This run uses the IHP SG13G2 PDK with a modified .lib file. The gates' delay, capacitance and power values were changed, so the results differ from those of the original IHP SG13G2. The other PDK files (.lef, .gds, wire RC) are unchanged.

### config.mk
export PLATFORM = ihp-sg13g2
export DESIGN_NAME = vga_timing_gen_flat
export DESIGN_NICKNAME = d
export VERILOG_FILES = /design/src/rtl/vga_timing_gen_if.sv /design/src/rtl/vga_timing_gen.sv /design/src/flat_wrapper.sv
export SDC_FILE = /design/constraint.sdc
export NUM_CORES = 1
export LEC_CHECK = 0
export BUFFER_PORTS_ARGS = -buffer_cell sg13g2_buf_2
export CORE_ASPECT_RATIO = 1.4
export CORE_MARGIN = 24
export CORE_UTILIZATION = 30
export DETAILED_ROUTE_END_ITERATION = 8
export LIB_FILES = /design/modified/sg13g2_stdcell_typ_1p20V_25C.lib
export PLACE_DENSITY = 0.56
export RECOVER_POWER = 50
export SLEW_MARGIN = 20
export SYNTH_ARGS = -nofsm -noshare
export SYNTH_HDL_FRONTEND = slang
export SYNTH_SLANG_ARGS = --single-unit
### constraint.sdc
create_clock -name vga_clk -period 2.7 [get_ports vga_clk]
set_input_delay 0.54 -clock vga_clk [delete_from_list [all_inputs] [get_ports vga_clk]]
set_output_delay 0.54 -clock vga_clk [all_outputs]
set_load 0.05 [all_outputs]
### src/rtl/vga_timing_gen_if.sv
`default_nettype none
// ============================================================================
// Module      : vga_timing_gen_if
// Description : Renderer-side raster bus. The timing generator drives it;
//               sprite renderers and game logic listen on it.
// Revision    : 1.0 - initial release
// ============================================================================
interface vga_timing_gen_if;
    logic [9:0]  DrawX;
    logic [9:0]  DrawY;
    logic        blank;
    logic        hs;
    logic        vs;
    logic        line_start;
    logic        frame_start;
    logic        vblank_start;
    logic [15:0] frame_count;

    modport master (
        output DrawX, DrawY, blank, hs, vs,
        output line_start, frame_start, vblank_start, frame_count
    );

    modport slave (
        input DrawX, DrawY, blank, hs, vs,
        input line_start, frame_start, vblank_start, frame_count
    );
endinterface
`default_nettype wire

### src/rtl/vga_timing_gen.sv
`default_nettype none
// ============================================================================
// Module      : vga_timing_gen
// Description : 640x480@60 raster timing. Free-running pixel/line counters
//               exposed as DrawX/DrawY, sync and blank delayed to line up
//               with the renderers' pixel pipeline, plus line/frame strobes
//               and a frame counter for game logic.
// Revision    : 1.0 - initial release
// ============================================================================
module vga_timing_gen #(
    parameter int H_ACTIVE    = 640,
    parameter int H_FP        = 16,
    parameter int H_SYNC      = 96,
    parameter int H_BP        = 48,
    parameter int V_ACTIVE    = 480,
    parameter int V_FP        = 10,
    parameter int V_SYNC      = 2,
    parameter int V_BP        = 33,
    parameter int SYNC_DELAY  = 2,
    parameter int BLANK_DELAY = 1
) (
    input  wire logic          vga_clk,
    input  wire logic          reset,
    vga_timing_gen_if.master   vga
);

    localparam int         c_h_total  = H_ACTIVE + H_FP + H_SYNC + H_BP;
    localparam int         c_v_total  = V_ACTIVE + V_FP + V_SYNC + V_BP;
    localparam logic [9:0] c_h_last   = 10'(c_h_total - 1);
    localparam logic [9:0] c_v_last   = 10'(c_v_total - 1);
    localparam logic [9:0] c_h_active = 10'(H_ACTIVE);
    localparam logic [9:0] c_v_active = 10'(V_ACTIVE);
    localparam logic [9:0] c_hs_start = 10'(H_ACTIVE + H_FP);
    localparam logic [9:0] c_hs_end   = 10'(H_ACTIVE + H_FP + H_SYNC);
    localparam logic [9:0] c_vs_start = 10'(V_ACTIVE + V_FP);
    localparam logic [9:0] c_vs_end   = 10'(V_ACTIVE + V_FP + V_SYNC);

    logic [9:0]  r_hc;
    logic [9:0]  r_vc;
    logic [15:0] r_frame_count;

    logic        w_hs_raw;
    logic        w_vs_raw;
    logic        w_blank_raw;
    logic        w_line_start;

    // Pixel/line counters with frame counter bumped on the final pixel of the frame
    always_ff @(posedge vga_clk) begin
        if (reset) begin
            r_hc          <= '0;
            r_vc          <= '0;
            r_frame_count <= '0;
        end else if (r_hc == c_h_last) begin
            r_hc <= '0;
            if (r_vc == c_v_last) begin
                r_vc          <= '0;
                r_frame_count <= r_frame_count + 16'd1;
            end else begin
                r_vc <= r_vc + 10'd1;
            end
        end else begin
            r_hc <= r_hc + 10'd1;
        end
    end

    assign w_hs_raw    = !((r_hc >= c_hs_start) && (r_hc < c_hs_end));
    assign w_vs_raw    = !((r_vc >= c_vs_start) && (r_vc < c_vs_end));
    assign w_blank_raw = (r_hc < c_h_active) && (r_vc < c_v_active);

    // Strobes come straight off the counters so game logic sees them in the
    // same cycle as the matching DrawX/DrawY.
    assign w_line_start     = (r_hc == 10'd0);
    assign vga.line_start   = w_line_start;
    assign vga.frame_start  = w_line_start && (r_vc == 10'd0);
    assign vga.vblank_start = w_line_start && (r_vc == c_v_active);

    assign vga.DrawX       = r_hc;
    assign vga.DrawY       = r_vc;
    assign vga.frame_count = r_frame_count;

    generate
        if (SYNC_DELAY == 0) begin : g_sync_direct
            assign vga.hs = w_hs_raw;
            assign vga.vs = w_vs_raw;
        end else begin : g_sync_pipe
            logic [SYNC_DELAY-1:0] r_hs_pipe;
            logic [SYNC_DELAY-1:0] r_vs_pipe;

            // Sync shift chain; stages reset to the inactive (high) level
            always_ff @(posedge vga_clk) begin
                if (reset) begin
                    r_hs_pipe <= '1;
                    r_vs_pipe <= '1;
                end else begin
                    r_hs_pipe[0] <= w_hs_raw;
                    r_vs_pipe[0] <= w_vs_raw;
                    for (int i = 1; i < SYNC_DELAY; i++) begin
                        r_hs_pipe[i] <= r_hs_pipe[i-1];
                        r_vs_pipe[i] <= r_vs_pipe[i-1];
                    end
                end
            end

            assign vga.hs = r_hs_pipe[SYNC_DELAY-1];
            assign vga.vs = r_vs_pipe[SYNC_DELAY-1];
        end
    endgenerate

    generate
        if (BLANK_DELAY == 0) begin : g_blank_direct
            assign vga.blank = w_blank_raw;
        end else begin : g_blank_pipe
            logic [BLANK_DELAY-1:0] r_blank_pipe;

            // Blank shift chain; stages reset to "not visible"
            always_ff @(posedge vga_clk) begin
                if (reset) begin
                    r_blank_pipe <= '0;
                end else begin
                    r_blank_pipe[0] <= w_blank_raw;
                    for (int i = 1; i < BLANK_DELAY; i++) begin
                        r_blank_pipe[i] <= r_blank_pipe[i-1];
                    end
                end
            end

            assign vga.blank = r_blank_pipe[BLANK_DELAY-1];
        end
    endgenerate

endmodule
`default_nettype wire

### src/flat_wrapper.sv
// flat-port wrapper written by rule: the top's interface ports become plain ports
module vga_timing_gen_flat 
#(
    parameter int H_ACTIVE    = 640,
    parameter int H_FP        = 16,
    parameter int H_SYNC      = 96,
    parameter int H_BP        = 48,
    parameter int V_ACTIVE    = 480,
    parameter int V_FP        = 10,
    parameter int V_SYNC      = 2,
    parameter int V_BP        = 33,
    parameter int SYNC_DELAY  = 2,
    parameter int BLANK_DELAY = 1
)
  (vga_clk, reset, vga_DrawX, vga_DrawY, vga_blank, vga_hs, vga_vs, vga_line_start, vga_frame_start, vga_vblank_start, vga_frame_count);
  vga_timing_gen_if vga_i ();
  input  wire logic vga_clk;
  input  wire logic reset;
  output wire logic [$bits(vga_i.DrawX)-1:0] vga_DrawX;
  output wire logic [$bits(vga_i.DrawY)-1:0] vga_DrawY;
  output wire logic [$bits(vga_i.blank)-1:0] vga_blank;
  output wire logic [$bits(vga_i.hs)-1:0] vga_hs;
  output wire logic [$bits(vga_i.vs)-1:0] vga_vs;
  output wire logic [$bits(vga_i.line_start)-1:0] vga_line_start;
  output wire logic [$bits(vga_i.frame_start)-1:0] vga_frame_start;
  output wire logic [$bits(vga_i.vblank_start)-1:0] vga_vblank_start;
  output wire logic [$bits(vga_i.frame_count)-1:0] vga_frame_count;
  assign vga_DrawX = vga_i.DrawX;
  assign vga_DrawY = vga_i.DrawY;
  assign vga_blank = vga_i.blank;
  assign vga_hs = vga_i.hs;
  assign vga_vs = vga_i.vs;
  assign vga_line_start = vga_i.line_start;
  assign vga_frame_start = vga_i.frame_start;
  assign vga_vblank_start = vga_i.vblank_start;
  assign vga_frame_count = vga_i.frame_count;
  vga_timing_gen #(.H_ACTIVE(H_ACTIVE), .H_FP(H_FP), .H_SYNC(H_SYNC), .H_BP(H_BP), .V_ACTIVE(V_ACTIVE), .V_FP(V_FP), .V_SYNC(V_SYNC), .V_BP(V_BP), .SYNC_DELAY(SYNC_DELAY), .BLANK_DELAY(BLANK_DELAY)) u_core (.vga_clk(vga_clk), .reset(reset), .vga(vga_i));
endmodule
### ihp-sg13g2_excerpts/config.mk
# From ihp-sg13g2/config.mk (excerpt)
# The design's config.mk overrides what is set with ?=.
export DONT_USE_CELLS += \
sg13g2_lgcp_1 \
sg13g2_sighold \
sg13g2_slgcp_1 \
sg13g2_dfrbp_2
export IO_PLACER_V ?= Metal2
export IO_PLACER_H ?= Metal3
export CORE_MARGIN ?= 17.5
export PLACE_DENSITY ?= 0.65
export MIN_ROUTING_LAYER    ?= Metal2
export MAX_ROUTING_LAYER    ?= Metal5
### ihp-sg13g2_excerpts/tech.lef
# From ihp-sg13g2/lef/sg13g2_tech.lef (excerpt)
LAYER Metal2
  TYPE ROUTING ;
  DIRECTION VERTICAL ;
  PITCH 0.48 ;
  WIDTH 0.20 ;
END Metal2
LAYER Metal3
  TYPE ROUTING ;
  DIRECTION HORIZONTAL ;
  PITCH 0.42 ;
  WIDTH 0.20 ;
END Metal3
LAYER Metal4
  TYPE ROUTING ;
  DIRECTION VERTICAL ;
  PITCH 0.48 ;
  WIDTH 0.20 ;
END Metal4
LAYER Metal5
  TYPE ROUTING ;
  DIRECTION HORIZONTAL ;
  PITCH 0.42 ;
  WIDTH 0.20 ;
END Metal5
# From ihp-sg13g2/lef/sg13g2_stdcell.lef (excerpt)
SITE CoreSite
  CLASS CORE ;
  SIZE 0.48 BY 3.78 ;
END CoreSite
### ihp-sg13g2_excerpts/setRC.tcl
# From ihp-sg13g2/setRC.tcl (excerpt)
# Resistance in kohm and capacitance in pF, per um of wire. Final timing uses extracted values instead.
set_layer_rc -layer Metal2 -resistance 2.53519E-03 -capacitance 1.69121E-04
set_layer_rc -layer Metal3 -resistance 1.54329E-03 -capacitance 1.82832E-04
set_layer_rc -layer Metal4 -resistance 6.31424E-04 -capacitance 1.66454E-04
set_layer_rc -layer Metal5 -resistance 6.84051E-04 -capacitance 8.57431E-05
set_wire_rc -signal -resistance 2.07259E-03 -capacitance 1.73072E-04
set_wire_rc -clock -resistance 2.48603E-03 -capacitance 1.44812E-04
### ihp-sg13g2_excerpts/modified/cells.lib
/* modified .lib (not the original values) */
/* Excerpt of the modified library that the flow read. Cells: for some kinds of gate, the type with
   the most instances after synthesis of the first run. Some cells of the worst setup path after
   synthesis of the first run are included. Some of that path's arcs have their delay table, with
   only the index points near the path's slews and loads. Further tables are examples, with their
   first few index points only. Everything else is left out. */
/* /design/modified/sg13g2_stdcell_typ_1p20V_25C.lib (modified) */
library (sg13g2_stdcell_typ_1p20V_25C) {
  delay_model : table_lookup;
  capacitive_load_unit (1,pf);
  leakage_power_unit : "1pW";
  time_unit : "1ns";
  voltage_unit : "1V";
  nom_voltage : 1.2;
  power_lut_template (POWER_7x7ds1) {
    variable_1 : input_transition_time;
    variable_2 : total_output_net_capacitance;
  }
  lu_table_template (TIMING_DELAY_7x7ds1) {
    variable_1 : input_net_transition;
    variable_2 : total_output_net_capacitance;
  }
  power_lut_template (passive_POWER_7x1ds1) {
    variable_1 : input_transition_time;
  }
  cell (sg13g2_a21oi_1) {
    area : 9.072;
    cell_leakage_power : 119.056;
    pin (Y) {
      direction : "output";
      function : "!((A1*A2)+B1)";
      max_capacitance : 0.3;
      timing () {
        related_pin : "A1";
        timing_sense : negative_unate;
        timing_type : combinational;
        cell_rise (TIMING_DELAY_7x7ds1) {
          index_1 ("0.0186, 0.0966, 0.174");
          index_2 ("0.001, 0.0234");
          values ( \
            "0.0769327, 0.293073", \
            "0.119142, 0.346306", \
            "0.142248, 0.391061" \
          );
        }
      }
    }
    pin (A1) {
      direction : "input";
      capacitance : 0.00325503;
    }
    pin (A2) {
      direction : "input";
      capacitance : 0.00329345;
    }
    pin (B1) {
      direction : "input";
      capacitance : 0.00310855;
    }
  }
  cell (sg13g2_and3_1) {
    area : 12.7008;
    pin (X) {
      direction : "output";
      function : "(A*B*C)";
      max_capacitance : 0.3;
      timing () {
        related_pin : "A";
        timing_sense : positive_unate;
        timing_type : combinational;
        cell_rise (TIMING_DELAY_7x7ds1) {
          index_1 ("0.3294, 0.6408");
          index_2 ("0.001, 0.0234, 0.039");
          values ( \
            "0.301587, 0.436735, 0.511697", \
            "0.382003, 0.529778, 0.604925" \
          );
        }
      }
    }
    pin (A) {
      direction : "input";
      capacitance : 0.00332179;
    }
    pin (B) {
      direction : "input";
      capacitance : 0.00329388;
    }
    pin (C) {
      direction : "input";
      capacitance : 0.00330445;
    }
  }
  cell (sg13g2_and4_1) {
    area : 14.5152;
    cell_leakage_power : 221.787;
    pin (X) {
      direction : "output";
      function : "(A*B*C*D)";
      max_capacitance : 0.3;
      timing () {
        related_pin : "D";
        timing_sense : positive_unate;
        timing_type : combinational;
        cell_rise (TIMING_DELAY_7x7ds1) {
          index_1 ("0.174, 0.3294");
          index_2 ("0.0234, 0.039, 0.0648, 0.108");
          values ( \
            "0.460393, 0.537101, 0.659732, 0.862846", \
            "0.518311, 0.596366, 0.71924, 0.922285" \
          );
        }
      }
    }
    pin (A) {
      direction : "input";
      capacitance : 0.0031044;
    }
    pin (B) {
      direction : "input";
      capacitance : 0.00326948;
    }
    pin (C) {
      direction : "input";
      capacitance : 0.00326346;
    }
    pin (D) {
      direction : "input";
      capacitance : 0.00327389;
    }
  }
  cell (sg13g2_buf_1) {
    area : 7.2576;
    cell_leakage_power : 136.793;
    pin (X) {
      direction : "output";
      function : "A";
      max_capacitance : 0.3;
    }
    pin (A) {
      direction : "input";
      capacitance : 0.00276134;
    }
  }
  cell (sg13g2_buf_4) {
    area : 14.5152;
    pin (X) {
      direction : "output";
      function : "A";
      max_capacitance : 1.2;
      timing () {
        related_pin : "A";
        timing_sense : positive_unate;
        timing_type : combinational;
        cell_fall (TIMING_DELAY_7x7ds1) {
          index_1 ("0.174, 0.3294, 0.6408");
          index_2 ("0.001, 0.0936, 0.156");
          values ( \
            "0.226635, 0.349114, 0.413793", \
            "0.290552, 0.421847, 0.48675", \
            "0.375009, 0.523292, 0.589928" \
          );
        }
      }
    }
    pin (A) {
      direction : "input";
      capacitance : 0.00451662;
    }
  }
  cell (sg13g2_dfrbpq_1) {
    area : 48.9888;
    cell_leakage_power : 643.25;
    pin (Q) {
      direction : "output";
      function : "IQ";
      max_capacitance : 0.3;
      timing () {
        related_pin : "CLK";
        timing_sense : non_unate;
        timing_type : rising_edge;
        cell_fall (TIMING_DELAY_7x7ds1) {
          index_1 ("0.0186, 0.0966");
          index_2 ("0.039, 0.0648");
          values ( \
            "0.421655, 0.520486", \
            "0.487173, 0.585953" \
          );
        }
      }
    }
    pin (CLK) {
      direction : "input";
      capacitance : 0.00365598;
      internal_power () {
        rise_power (passive_POWER_7x1ds1) {
          index_1 ("0.0186, 0.0966, 0.174");
          values ( \
            "0.0145818, 0.0140719, 0.0141067" \
          );
        }
      }
    }
    pin (D) {
      direction : "input";
      capacitance : 0.0018739;
    }
    pin (RESET_B) {
      direction : "input";
      capacitance : 0.00671439;
    }
    ff (IQ,IQN) {
      clear : "RESET_B'";
      clocked_on : "CLK";
      next_state : "D";
    }
  }
  cell (sg13g2_inv_1) {
    area : 5.4432;
    cell_leakage_power : 50.4026;
    pin (Y) {
      direction : "output";
      function : "!(A)";
      max_capacitance : 0.3;
      timing () {
        related_pin : "A";
        timing_sense : negative_unate;
        timing_type : combinational;
        cell_rise (TIMING_DELAY_7x7ds1) {
          index_1 ("0.0186, 0.0966");
          index_2 ("0.001, 0.0234, 0.039");
          values ( \
            "0.0211816, 0.0874438, 0.131981", \
            "0.0410284, 0.1312, 0.177512" \
          );
        }
      }
    }
    pin (A) {
      direction : "input";
      capacitance : 0.00326889;
    }
  }
  cell (sg13g2_mux2_1) {
    area : 18.144;
    cell_leakage_power : 206.925;
    pin (X) {
      direction : "output";
      function : "(!S*A0)+(S*A1)";
      max_capacitance : 0.3;
      timing () {
        related_pin : "A0";
        timing_sense : positive_unate;
        timing_type : combinational;
        cell_rise (TIMING_DELAY_7x7ds1) {
          index_1 ("0.0186, 0.0966");
          index_2 ("0.001, 0.0234");
          values ( \
            "0.125198, 0.23711", \
            "0.181476, 0.293915" \
          );
        }
      }
    }
    pin (A0) {
      direction : "input";
      capacitance : 0.00358691;
    }
    pin (A1) {
      direction : "input";
      capacitance : 0.00372115;
    }
    pin (S) {
      direction : "input";
      capacitance : 0.0065149;
    }
  }
  cell (sg13g2_nand4_1) {
    area : 10.8864;
    cell_leakage_power : 120.875;
    pin (Y) {
      direction : "output";
      function : "!(A*B*C*D)";
      max_capacitance : 0.3;
      timing () {
        related_pin : "A";
        timing_sense : negative_unate;
        timing_type : combinational;
        cell_rise (TIMING_DELAY_7x7ds1) {
          index_1 ("0.0186, 0.0966");
          index_2 ("0.001, 0.0234, 0.039");
          values ( \
            "0.0283446, 0.0943825, 0.139349", \
            "0.0546263, 0.139358, 0.185682" \
          );
        }
      }
    }
    pin (A) {
      direction : "input";
      capacitance : 0.00433526;
    }
    pin (B) {
      direction : "input";
      capacitance : 0.00454561;
    }
    pin (C) {
      direction : "input";
      capacitance : 0.0045739;
    }
    pin (D) {
      direction : "input";
      capacitance : 0.004529;
    }
  }
  cell (sg13g2_nor2_1) {
    area : 7.2576;
    cell_leakage_power : 126.044;
    pin (Y) {
      direction : "output";
      function : "!(A+B)";
      max_capacitance : 0.3;
      internal_power () {
        related_pin : "B";
        rise_power (POWER_7x7ds1) {
          index_1 ("0.0186, 0.0966");
          index_2 ("0.001, 0.0234, 0.039");
          values ( \
            "0.00244761, 0.00290542, 0.00290816", \
            "0.00235621, 0.00262787, 0.00266679" \
          );
        }
      }
    }
    pin (A) {
      direction : "input";
      capacitance : 0.00377044;
    }
    pin (B) {
      direction : "input";
      capacitance : 0.00361963;
    }
  }
  cell (sg13g2_nor4_1) {
    area : 10.8864;
    pin (Y) {
      direction : "output";
      function : "!(A+B+C+D)";
      max_capacitance : 0.3;
      timing () {
        related_pin : "C";
        timing_sense : negative_unate;
        timing_type : combinational;
        cell_rise (TIMING_DELAY_7x7ds1) {
          index_1 ("0.0966, 0.174, 0.3294");
          index_2 ("0.001, 0.0234");
          values ( \
            "0.143448, 0.460657", \
            "0.163485, 0.489544", \
            "0.19265, 0.547807" \
          );
        }
      }
    }
    pin (A) {
      direction : "input";
      capacitance : 0.00370357;
    }
    pin (B) {
      direction : "input";
      capacitance : 0.00372372;
    }
    pin (C) {
      direction : "input";
      capacitance : 0.00368569;
    }
    pin (D) {
      direction : "input";
      capacitance : 0.00351241;
    }
  }
  cell (sg13g2_o21ai_1) {
    area : 9.072;
    cell_leakage_power : 96.2464;
    pin (Y) {
      direction : "output";
      function : "!((A1+A2)*B1)";
      max_capacitance : 0.3;
      timing () {
        related_pin : "A1";
        timing_sense : negative_unate;
        timing_type : combinational;
        cell_rise (TIMING_DELAY_7x7ds1) {
          index_1 ("0.0186, 0.0966");
          index_2 ("0.001, 0.0234");
          values ( \
            "0.120315, 0.402529", \
            "0.171627, 0.460858" \
          );
        }
      }
    }
    pin (A1) {
      direction : "input";
      capacitance : 0.00428187;
    }
    pin (A2) {
      direction : "input";
      capacitance : 0.00424256;
    }
    pin (B1) {
      direction : "input";
      capacitance : 0.00407623;
    }
  }
  cell (sg13g2_or3_1) {
    area : 12.7008;
    cell_leakage_power : 146.308;
    pin (X) {
      direction : "output";
      function : "(A+B+C)";
      max_capacitance : 0.3;
      timing () {
        related_pin : "A";
        timing_sense : positive_unate;
        timing_type : combinational;
        cell_rise (TIMING_DELAY_7x7ds1) {
          index_1 ("0.0186, 0.0966, 0.174");
          index_2 ("0.001, 0.0234");
          values ( \
            "0.11491, 0.235311", \
            "0.187687, 0.308789", \
            "0.237165, 0.360211" \
          );
        }
      }
    }
    pin (A) {
      direction : "input";
      capacitance : 0.00264611;
    }
    pin (B) {
      direction : "input";
      capacitance : 0.00257818;
    }
    pin (C) {
      direction : "input";
      capacitance : 0.00245114;
    }
  }
  cell (sg13g2_tiehi) {
    area : 7.2576;
    cell_leakage_power : 50.5175;
    pin (L_HI) {
      direction : "output";
      function : "1";
    }
  }
  cell (sg13g2_xor2_1) {
    area : 14.5152;
    cell_leakage_power : 186.665;
    pin (X) {
      direction : "output";
      function : "(A^B)";
      max_capacitance : 0.3;
      timing () {
        related_pin : "A";
        timing_sense : non_unate;
        timing_type : combinational;
        cell_rise (TIMING_DELAY_7x7ds1) {
          index_1 ("0.0186, 0.0966, 0.174");
          index_2 ("0.001, 0.0234");
          values ( \
            "0.0687097, 0.22308", \
            "0.102187, 0.261807", \
            "0.122674, 0.294407" \
          );
        }
      }
      internal_power () {
        related_pin : "B";
        rise_power (POWER_7x7ds1) {
          index_1 ("0.0186, 0.0966, 0.174");
          index_2 ("0.001, 0.0234");
          values ( \
            "0.0124682, 0.0117335", \
            "0.0112455, 0.0111481", \
            "0.0109724, 0.0110095" \
          );
        }
      }
    }
    pin (A) {
      direction : "input";
      capacitance : 0.00672197;
    }
    pin (B) {
      direction : "input";
      capacitance : 0.00600866;
    }
  }
}
The following results are with the modified .lib, not the original.
* Yosys cells after proc, flatten, opt, wreduce, memory -nomap -nowiden
Index checks and enable logic that the tools add are counted.
** Storage, ports and cells
- ROM bits :: 0
- Memories :: 0
- Word-level logic and storage cells :: 30
- Output and inout port bits :: 42
- Bits in writable memories :: 0
- Bits in registers :: 41
- Latch bits :: 0
- Bits of input ports :: 2
** Cells by class
- Div/mod/pow operators :: 0
- Bitwise operators :: 0
- Shift-type cells :: 0
- Order comparisons :: 6
- Mux-type cells :: 1
- Equal/unequal tests :: 3
- Add/subtract/negate cells :: 3
- Multiply operators :: 0
- Reductions and logical operators :: 11
** Operator list (number)
- $add A10 B1 Y10 const B :: 2
- $eq A10 B10 Y1 const B :: 2
- $logic_not A10 Y1 :: 2
- $lt A10 B10 Y1 const B :: 2
- $lt A10 B9 Y1 const B :: 2
- $add A16 B1 Y16 const B :: 1
- $eq A10 B9 Y1 const B :: 1
- $ge A10 B10 Y1 const B :: 1
- $ge A10 B9 Y1 const B :: 1
- $mux W10 :: 1
- $logic_and A1 B1 Y1 :: 5
- $logic_not A1 Y1 :: 2
- $reduce_and A2 Y1 :: 1
- $reduce_or A2 Y1 :: 1

* Longest topological paths before layout
Gate-level depths: netlist of the first run.
- Depth after elaboration :: 3
- Mapped depth :: 8
- Mapped depth without buffers :: 5

* Least setup slack after synthesis of the first run
No wires, ideal clock.
- Path type :: register -> output
- Start point :: reg u_core.r_hc[5], in the netlist u_core.vga.DrawX[5]
- End point :: out vga_frame_start
- Data required time :: 2160 ps
- Stages on the path, launching flop included :: 6
- Data arrival time :: 2394 ps
- Slack :: -234 ps
- Path buffers :: 1
- Cell sequence :: dfrbpq_1 > buf_4 > nor4_1 > and4_1 > and3_1 > nor2b_1
** On the way
- Cells in the longest elaborated chain, start to end :: 2
** RTL lines
- from (decl) :: RTL line vga_timing_gen.sv:38 : logic [9:0] r_hc;
- from (signal assigned) :: RTL line vga_timing_gen.sv:62 : r_hc <= r_hc + 10'd1;
- $logic_not A10 Y1 :: RTL line vga_timing_gen.sv:72 : assign w_line_start = (r_hc == 10'd0);
- named net vga_line_start :: RTL line flat_wrapper.sv:24 : output wire logic [$bits(vga_i.line_start)-1:0] vga_line_start;
- $logic_and A1 B1 Y1 :: RTL line vga_timing_gen.sv:74 : assign vga.frame_start = w_line_start && (r_vc == 10'd0);
- to (decl) :: RTL line flat_wrapper.sv:25 : output wire logic [$bits(vga_i.frame_start)-1:0] vga_frame_start;
The timed path passes the listed nets, and every way through them passes these cells.

* Final worst setup path of the first run
- Start point :: reg u_core.r_hc[2], in the netlist u_core.vga.DrawX[2]
- End point :: out vga_vblank_start
** On the way
- Cells in the longest elaborated chain, start to end :: 2
** RTL lines
- $logic_not A10 Y1 :: RTL line vga_timing_gen.sv:72
- $logic_and A1 B1 Y1 :: RTL line vga_timing_gen.sv:75 : assign vga.vblank_start = w_line_start && (r_vc == c_v_active);
- to (decl) :: RTL line flat_wrapper.sv:26 : output wire logic [$bits(vga_i.vblank_start)-1:0] vga_vblank_start;
No other way between the ends.

* Cells and area after synthesis of the first run, for the excerpt's cell types
** Cells by type
- dfrbpq_1 :: number 41, total area 2008.5 µm²
- nor2_1 :: number 31, total area 225.0 µm²
- xor2_1 :: number 14, total area 203.2 µm²
- nand4_1 :: number 13, total area 141.5 µm²
- a21oi_1 :: number 11, total area 99.8 µm²
- and4_1 :: number 10, total area 145.2 µm²
- o21ai_1 :: number 10, total area 90.7 µm²
- or3_1 :: number 7, total area 88.9 µm²
- nor4_1 :: number 5, total area 54.4 µm²
- inv_1 :: number 5, total area 27.2 µm²
- buf_1 :: number 4, total area 29.0 µm²
- buf_4 :: number 2, total area 29.0 µm²
- and3_1 :: number 2, total area 25.4 µm²
- mux2_1 :: number 1, total area 18.1 µm²
- tiehi :: number 1, total area 7.3 µm²
- other types (16) :: number 58, total area 631.4 µm²
- total :: number 215, total area 3824.8 µm²

* Cell delays on the worst setup path before layout of the first run
No wires, ideal clock.
** Launch
- Path type :: register -> output
- Launch clock arrival :: 0.0000 ns
** Arcs
- dfrbpq_1 :: arc CLK -> Q, edge in and out rise -> fall, input slew 0.0000 ns, fanout 2, load 0.0543 pF, arc delay 0.4647 ns, output arrival 0.4647 ns
- buf_4 :: arc A -> X, edge in and out fall -> fall, input slew 0.2954 ns, fanout 9, load 0.0388 pF, arc delay 0.3294 ns, output arrival 0.7941 ns
- nor4_1 :: arc C -> Y, edge in and out fall -> rise, input slew 0.0981 ns, fanout 1, load 0.0033 pF, arc delay 0.1770 ns, output arrival 0.9712 ns
- and4_1 :: arc D -> X, edge in and out rise -> rise, input slew 0.1978 ns, fanout 2, load 0.0533 pF, arc delay 0.6142 ns, output arrival 1.5854 ns
- and3_1 :: arc A -> X, edge in and out rise -> rise, input slew 0.3934 ns, fanout 2, load 0.0062 pF, arc delay 0.3500 ns, output arrival 1.9354 ns
- nor2b_1 :: arc B_N -> Y, edge in and out rise -> rise, input slew 0.0926 ns, fanout 1, load 0.0500 pF, arc delay 0.4586 ns, output arrival 2.3939 ns
** End of the path
- Data arrival time :: 2.3939 ns
- Data required time :: 2.1600 ns
- Slack :: -0.2339 ns

The following results are with the modified .lib, not the original.
==> flow_summary.toml, run 1 <==
[synthesis]
synth_area_leaders = "dfrbpq_1 (53%), nor2_1 (5.9%), xor2_1 (5.3%)"
yosysSeqAreaShare_pct = 52.5
ys_types = 31
synthesis.area_um2 = 3820
synthCells = 215
ys_warn_count = 1
yosysTopAreaCellShare_pct = 52.5
synth.avg_cell_area_um2 = 17.8
synth_top_cell_by_area = "dfrbpq_1"
synth_ff_type = "dfrbpq_1"
synth_seq_cells = 41

[timing]
report.final.slew_viol_count = 0
tns_ps = 0
tightest_slew_ps = 442
min_period_over_period_pct = 97.9
hold_viol = 0
fmax_ghz = 0.378
skew_ps = 12.3
relSlewSlack_pct = 82.4
finalCriticalPeriod_ps = 2640
rsz0062_at_grt = "yes"
setup_viol_count_final = 0
drv_fanout = 0

[cts]
cts_buffers = 9
numClockSinks = 41
path_clk_slew_ps = 100
cts_hold_buf = 0
insertion_delay_ps = 500
clk_path_buf_depth = 2
cts-root-buf = "buf_4"
tritoncts = "done"
ctsHtreeMaxLevel = 3

[routing]
firstDrtPassIters = 4
wl_um = 7530
dr_total_vias = 1742
wl_per_cell_um = 22.6
drt-initial-drc-count = 101
ant_nets = 0
via_per_inst = 5.23
drc = 0

[layout]
final_common_cell = "buf_1"
instances_no_fill = 333
num_antenna_cells = 0
area_growth_pct = 25.3
drive_gt1_share_pct = 12.3
nets = 330
layout_common_cells = "buf_1 (55), tiehi (41), dfrbpq_1 (33), nor2_1 (31), xor2_1 (14)"

[setup_path]
r2r-start = "u_core.vga.DrawX[2]"
crit_arrival_ps = 2100
max_stage_delay_ps = 390
critPathLaunch = "u_core.vga.DrawX[2]"
crit_type = "flip-flop to primary output"
cp-end-kind = "primary output"
crit_family = "simple AND/OR/NAND/NOR gates"
cp_slowest_cell = "dfrbpq_2"
path_max_fanout = 2
crit_chain = "nor4_2 > and4_2 > and3_1 > and2_2 > buf_8"
start_kind = "flip-flop"
critPathRequiredTime_ps = 2160
path_buf_inv = 1

[die]
initial_core_util_pct = 31.3
ios = 44
die_h_um = 182
die_w_um = 143
n_tap_cell = 0
num_rows = 34
core_area_um2 = 12200
die_area_um2 = 26000

[grt]
grt_pass1_vias = 1793
grt_util_all_layers_pct = 4.18
antenna_found_initial = 0
grt_first_pass_wirelength_um = 11800
grt_overflow = 0
grt_max_degree = 9

[pwr]
p_switching_mw = 0.215
clockPowerShare_pct = 26.5
swShare_pct = 14.0
p_int_mw = 1.32
p_leak_nw = 433
peakVddDrop_mv = 2.16
power_frac_comb_pct = 4.5
pwr-share-seq_pct = 69.0
p_per_area_nw_per_um2 = 321

[hold_path]
hp-class = "primary input to flip-flop"
hp-start = "reset"

[placement]
post-dp-hpwl_um = 5930
dp.cells = 310
port_buffers = 43
finalWeightedCongestion = 0.492

[run]
cap_violations = 0

[status]
status = "finished clean"
[power by group through the flow]
stage	sequential [mW]	clock (mW)	combinational, mW
6_report	1.06	0.407	0.0695
4_1_cts	1.06	0.419	0.0708
2_1_floorplan	1.10	0	0.0332
3_5_place_dp	1.09	0	0.0615
3_3_place_gp	1.09	0	0.0612
5_1_grt	1.06	0.445	0.0750
[cell families after synthesis]
family / synth area share [%]
other: 0.190
multiplexers: 0.474
AND/OR/NAND/NOR: 28.5
AO/OA/AOI/OAI: 5.31
flip-flops: 52.5
buffers and inverters: 4.27
XOR/XNOR: 8.73
[worst paths after layout]
check                                                        to  slack, ps  cells after the start
worst max-delay path                           vga_vblank_start         60                      5
worst min-delay path                  u_core.vga.frame_count[0]        440                      2
worst max register to register              u_core.vga.DrawY[9]        200                      6
worst min register to register  u_core.g_sync_pipe.r_vs_pipe[1]        550                      1
[what timing repair did]
| action | in CTS | in global routing |
|---|---|---|
| setup buffers | 4 | 3 |
| pin swaps | 2 | 2 |
| endpoints found under the setup margin | 2 | 13 |
| endpoints found under the hold margin | 0 | 0 |
| resized for setup | 14 | 6 |
[per-layer routing]
metal | vias to the layer above | track usage (%) | part of all wire, % | routed length, µm
Metal4 | 0 | 0 | 1.6 | 117
Metal2 | 747 | 10.7 | 56 | 4200
Metal1 | 973 | - | - | -
Metal5 | - | 0 | 0 | 0
Metal3 | 22 | 6.40 | 43 | 3210
[cells in the mapped netlist (all sizes together), types with 3 or more instances]
master,n
nand2,10
nor2b,5
and4,10
inv,5
or2,3
nand4,13
nor4,5
nor2,32
o21ai,10
dfrbpq,41
a21oi,11
buf,9
xnor2,9
and2,8
nand3b,3
or3,7
xor2,14
nand3,10
[cell type report]
class	instances	area, µm²
Tie cell	41	298
Clock inverter	7	38.1
Clock buffer	9	131
Fill cell	811	7420
Multi-Input combinational cell	159	1670
Timing Repair Buffer	71	602
Sequential cell	41	2020
Inverter	5	27.2
[worst register-to-register path, stage delays in order (launching register included)]
cell and delay [ps]:
dfrbpq_2 400, buf_1 290, and4_1 480, and4_1 620, nand4_1 260, xor2_1 170
nor2_1 80
[stage by stage]
stage	power (mW)	util (%)	setup WS [ps]	cell area, µm²	hold WS, ps
after global routing	1.58	39.2	-98.1	4790	413
after floorplan	1.13	-	17.3	4120	488
after detailed placement	1.15	37.1	222	4530	498
after global placement	1.15	37.1	260	4530	498
final	1.54	39.2	57.2	4790	435
after CTS	1.55	39.2	-11.2	4790	330
[registers in the layout, indices dropped and copies added, names as in the netlist]
| signal | flops |
|---|---|
| u_core.vga.DrawY | 10 |
| u_core.vga.DrawX | 10 |
| u_core.g_sync_pipe.r_vs_pipe | 2 |
| u_core.vga.blank | 1 |
| u_core.vga.frame_count | 16 |
| u_core.g_sync_pipe.r_hs_pipe | 2 |
Power figures use the tool's default switching activity.
==> run 2: changes to the inputs <==
- RECOVER_POWER: 50 -> 100
The following results are with the modified .lib, not the original.
==> flow_summary.toml, run 2 (synthesis results as in run 1) <==
[timing]
postLayoutSetupSlackWorst_ps = 50.8
tightest_slew_ps = 438
setup_viol_count_final = 0
relSlewSlack_pct = 82.5
skew_ps = 13.6
finalCriticalPeriod_ps = 2650
fmax_ghz = 0.377
report.final.slew_viol_count = 0
min_period_over_period_pct = 98.1
drv_fanout = 0
tns_ps = 0
hold_viol = 0
rsz0062_at_grt = "yes"

[routing]
ant_nets = 0
wl_um = 7530
drt-initial-drc-count = 100
via_per_inst = 5.23
firstDrtPassIters = 4
dr_total_vias = 1740
wl_per_cell_um = 22.6
drc = 0

[layout]
final_common_cell = "buf_1"
num_antenna_cells = 0
layout_common_cells = "buf_1 (65), tiehi (41), dfrbpq_1 (33), nor2_1 (32), xor2_1 (14)"
largest_reg_flops = 16
instances_no_fill = 333
nets = 330
post-route-util_pct = 39.0
area_growth_pct = 24.5
drive_gt1_share_pct = 8.71

[setup_path]
cp-endpoint = "vga_vblank_start"
r2r-start = "u_core.vga.DrawX[2]"
critPathRequiredTime_ps = 2160
cp-end-kind = "primary output"
crit_type = "flip-flop to primary output"
critPathLaunch = "u_core.vga.DrawX[2]"
crit_arrival_ps = 2110
path_max_fanout = 2
r2r_slack_ps = 180
start_kind = "flip-flop"
reg2reg_depth = 7
rr_endpoint = "u_core.vga.frame_count[10]"

[hold_path]
hp-start = "reset"
hp-class = "primary input to flip-flop"

[placement]
port_buffers = 43
dpl_worst_slack_ps = 222
post-dp-hpwl_um = 5930
dp.cells = 310
finalWeightedCongestion = 0.492

[die]
core_area_um2 = 12200
n_tap_cell = 0
die_w_um = 143
die_area_um2 = 26000
initial_core_util_pct = 31.3
die_h_um = 182
ios = 44
num_rows = 34

[pwr]
p_per_area_nw_per_um2 = 323
peakVddDrop_mv = 2.15
p_leak_nw = 433

[cts]
clk_path_buf_depth = 2
tritoncts = "done"
ctsHtreeMaxLevel = 3
numClockSinks = 41
cts-root-buf = "buf_4"
cts_buffers = 9
path_clk_slew_ps = 100
cts_hold_buf = 0
insertion_delay_ps = 500

[grt]
grt_first_pass_wirelength_um = 11800
grt_pass1_vias = 1793
metal3_usage_pct = 6.40
grt_overflow = 0
grt_max_degree = 9
use_metal2_pct = 10.7
grt_util_all_layers_pct = 4.18
globalRoute.busiestLayer = "Metal2"
antenna_found_initial = 0
metal4_usage_pct = 0

[run]
cap_violations = 0

[status]
status = "finished clean"
## run 2: how the worst min path moves through the flow
stage	endpoint	depth (start not counted)
after CTS	u_core.vga.frame_count[0]	2
after global placement	u_core.g_sync_pipe.r_hs_pipe[1]	1
after detailed placement	u_core.g_sync_pipe.r_hs_pipe[1]	1
after global routing	u_core.vga.frame_count[0]	2
after floorplan	u_core.g_sync_pipe.r_hs_pipe[1]	1
final	u_core.vga.frame_count[0]	2
## run 2: worst max-delay path, cell delays in order (launching register included)
cell	delay (ps)
dfrbpq_2	390
nor4_2	170
and4_2	360
and3_1	250
and2_2	240
buf_8	200
## run 2: cell type report
class	count	area, µm²
repair buffers	71	584
fillers	816	7450
clock buffers	9	131
tie cells	41	298
multi-input cells	159	1660
inverters	5	27.2
flip-flops and latches	41	2020
clock inverters	7	38.1
## run 2: stage by stage
step,total power [mW],instance area [µm²],hold slack (ps)
3_3_place_gp,1.15,4530,498
2_1_floorplan,1.13,4120,488
5_1_grt,1.58,4760,413
3_5_place_dp,1.15,4530,498
4_1_cts,1.55,4790,330
6_report,1.54,4760,433
## run 2: power breakdown
part           switching, mW  internal, mW  total [mW]
Combinational         0.0413        0.0269      0.0682
Sequential           0.00227          1.06        1.06
Clock                  0.171         0.236       0.407
## run 2: timing repair
item,4_1_cts,5_1_grt
gates resized for setup,14,6
setup buffers,4,3
cloned,0,0
pin swaps,2,2
endpoints found under the setup margin,2,13
## run 2: routing by layer
metal / up-vias / part of all wire [%] / wire (µm)
Metal4: 0 / 0.92 / 69
Metal1: 972 / - / -
Metal3: 16 / 43 / 3240
Metal5: - / 0 / 0
Metal2: 752 / 56 / 4220
==> run 3: changes to the inputs <==
- CTS_CLUSTER_DIAMETER: unset -> 80
- REMOVE_ABC_BUFFERS: unset -> 1
The following results are with the modified .lib, not the original.
==> flow_summary.toml, run 3 (synthesis results as in run 1) <==
[timing]
tightest_slew_ps = 436
finalCriticalPeriod_ps = 2630
fmax_ghz = 0.380
hold_viol = 0
whs_ps = 559
setup_viol_count_final = 0
postLayoutSetupSlackWorst_ps = 66.1
min_period_over_period_pct = 97.6
rsz0062_at_grt = "yes"
skew_ps = 8.30
report.final.slew_viol_count = 0
relSlewSlack_pct = 82.6
drv_fanout = 0

[grt]
grt_max_degree = 9
antenna_found_initial = 0
grt_overflow = 0
grt_util_all_layers_pct = 4.32
grt_first_pass_wirelength_um = 12100
grt_pass1_vias = 1807

[layout]
layout_common_cells = "buf_1 (63), tiehi (41), dfrbpq_1 (31), nor2_1 (30), xor2_1 (14)"
seq_area_um2 = 2030
fillCellCount = 817
num_antenna_cells = 0
post-route-util_pct = 39.0
multi_input_area_um2 = 1670
instances_no_fill = 333
drive_gt1_share_pct = 10.2
final_cell_area_um2 = 4760
largest_reg_flops = 16
area_growth_pct = 24.5
nets = 330
final_common_cell = "buf_1"

[setup_path]
cp-end-kind = "primary output"
crit_family = "simple AND/OR/NAND/NOR gates"
crit_chain = "nor4_2 > and4_1 > and3_1 > and2_1 > buf_8"
max_stage_delay_ps = 390
cp_slowest_cell = "dfrbpq_2"
crit_arrival_ps = 2090
path_max_fanout = 2
crit_type = "flip-flop to primary output"
path_buf_inv = 1
critPathRequiredTime_ps = 2160
start_kind = "flip-flop"

[routing]
ant_nets = 0
drt-metal2-wl_um = 4370
wl_metal4_um = 155
wl_per_cell_um = 23.3
drc = 0
wl_um = 7770
via_per_inst = 5.33
dr_total_vias = 1776
drt-initial-drc-count = 97
firstDrtPassIters = 4
metal3_length_um = 3220

[status]
status = "finished clean"

[die]
n_tap_cell = 0
die_h_um = 182
ios = 44
die_area_um2 = 26000
initial_core_util_pct = 31.3
core_area_um2 = 12200
num_rows = 34
die_w_um = 143

[pwr]
pwr-share-seq_pct = 69.0
swShare_pct = 14.1
power_frac_comb_pct = 4.4
p_switching_mw = 0.218
clockPowerShare_pct = 26.6
peakVddDrop_mv = 3.66
p_per_area_nw_per_um2 = 324
p_leak_nw = 432
p_int_mw = 1.32

[cts]
tritoncts = "done"
cts-root-buf = "buf_4"
numClockSinks = 41
path_clk_slew_ps = 100
insertion_delay_ps = 490
ctsHtreeMaxLevel = 3
cts_hold_buf = 0
clk_path_buf_depth = 2
cts_buffers = 9

[placement]
placed_cell_area_um2 = 4510
post-dp-hpwl_um = 6010
dp.cells = 308
dpl_worst_slack_ps = 263
port_buffers = 43
finalWeightedCongestion = 0.507

[hold_path]
hp-class = "flip-flop to flip-flop"

[run]
cap_violations = 0
==> run 3: power by group through the flow <==
stage / logic (mW) / clock network, mW / registers [mW]
after floorplan: 0.0267 / 0 / 1.10
after CTS: 0.0697 / 0.424 / 1.06
after detailed placement: 0.0561 / 0 / 1.09
after global routing: 0.0732 / 0.456 / 1.06
after global placement: 0.0560 / 0 / 1.09
final: 0.0677 / 0.410 / 1.06
==> run 3: repair_timing <==
item / CTS / global route
pin swaps: 1 / 0
setup buffers: 7 / 2
setup endpoints to repair: 2 / 11
gates resized for setup: 18 / 8
==> run 3: routing by layer <==
layer   global-route usage (%)  vias to the layer above  part of all wire (%)
Metal5                       0                        -                  0.41
Metal4                       0                        3                   2.0
Metal3                    6.40                       22                    41
Metal1                       -                      975                     -
Metal2                    11.3                      776                    56
==> run 3: worst paths after layout <==
check / slack [ps] / cells past startpoint / start / end
worst min-delay path: 560 / 1 / u_core.g_sync_pipe.r_hs_pipe[0] / u_core.g_sync_pipe.r_hs_pipe[1]
worst min register to register: 560 / 1 / u_core.g_sync_pipe.r_hs_pipe[0] / u_core.g_sync_pipe.r_hs_pipe[1]
worst max-delay path: 70 / 5 / u_core.vga.DrawX[2] / vga_vblank_start
worst max register to register: 130 / 7 / u_core.vga.DrawX[3] / u_core.vga.DrawY[8]
==> run 3: per-stage QoR <==
step | power, mW | setup TNS (ps)
3_3_place_gp | 1.15 | 0
4_1_cts | 1.56 | 0
6_report | 1.54 | 0
3_5_place_dp | 1.15 | 0
2_1_floorplan | 1.13 | -3020
5_1_grt | 1.59 | -639
==> run 3: worst register-to-register path, delay by kind of cell (launching register included) <==
family / cells / stage delay, ps
buffers and inverters: 2 / 420
and+or+nand+nor: 4 / 1380
DFF: 1 / 400
xor gates and xnor gates: 1 / 160
==> run 3: cell type report <==
class / instances / area share (%)
clock buffer: 9 / 2.74
clock inverter: 7 / 0.800
inverter: 5 / 0.572
multi-input combinational: 159 / 35.0
sequential: 41 / 42.6
tie: 41 / 6.25
timing repair buffer: 71 / 12.0
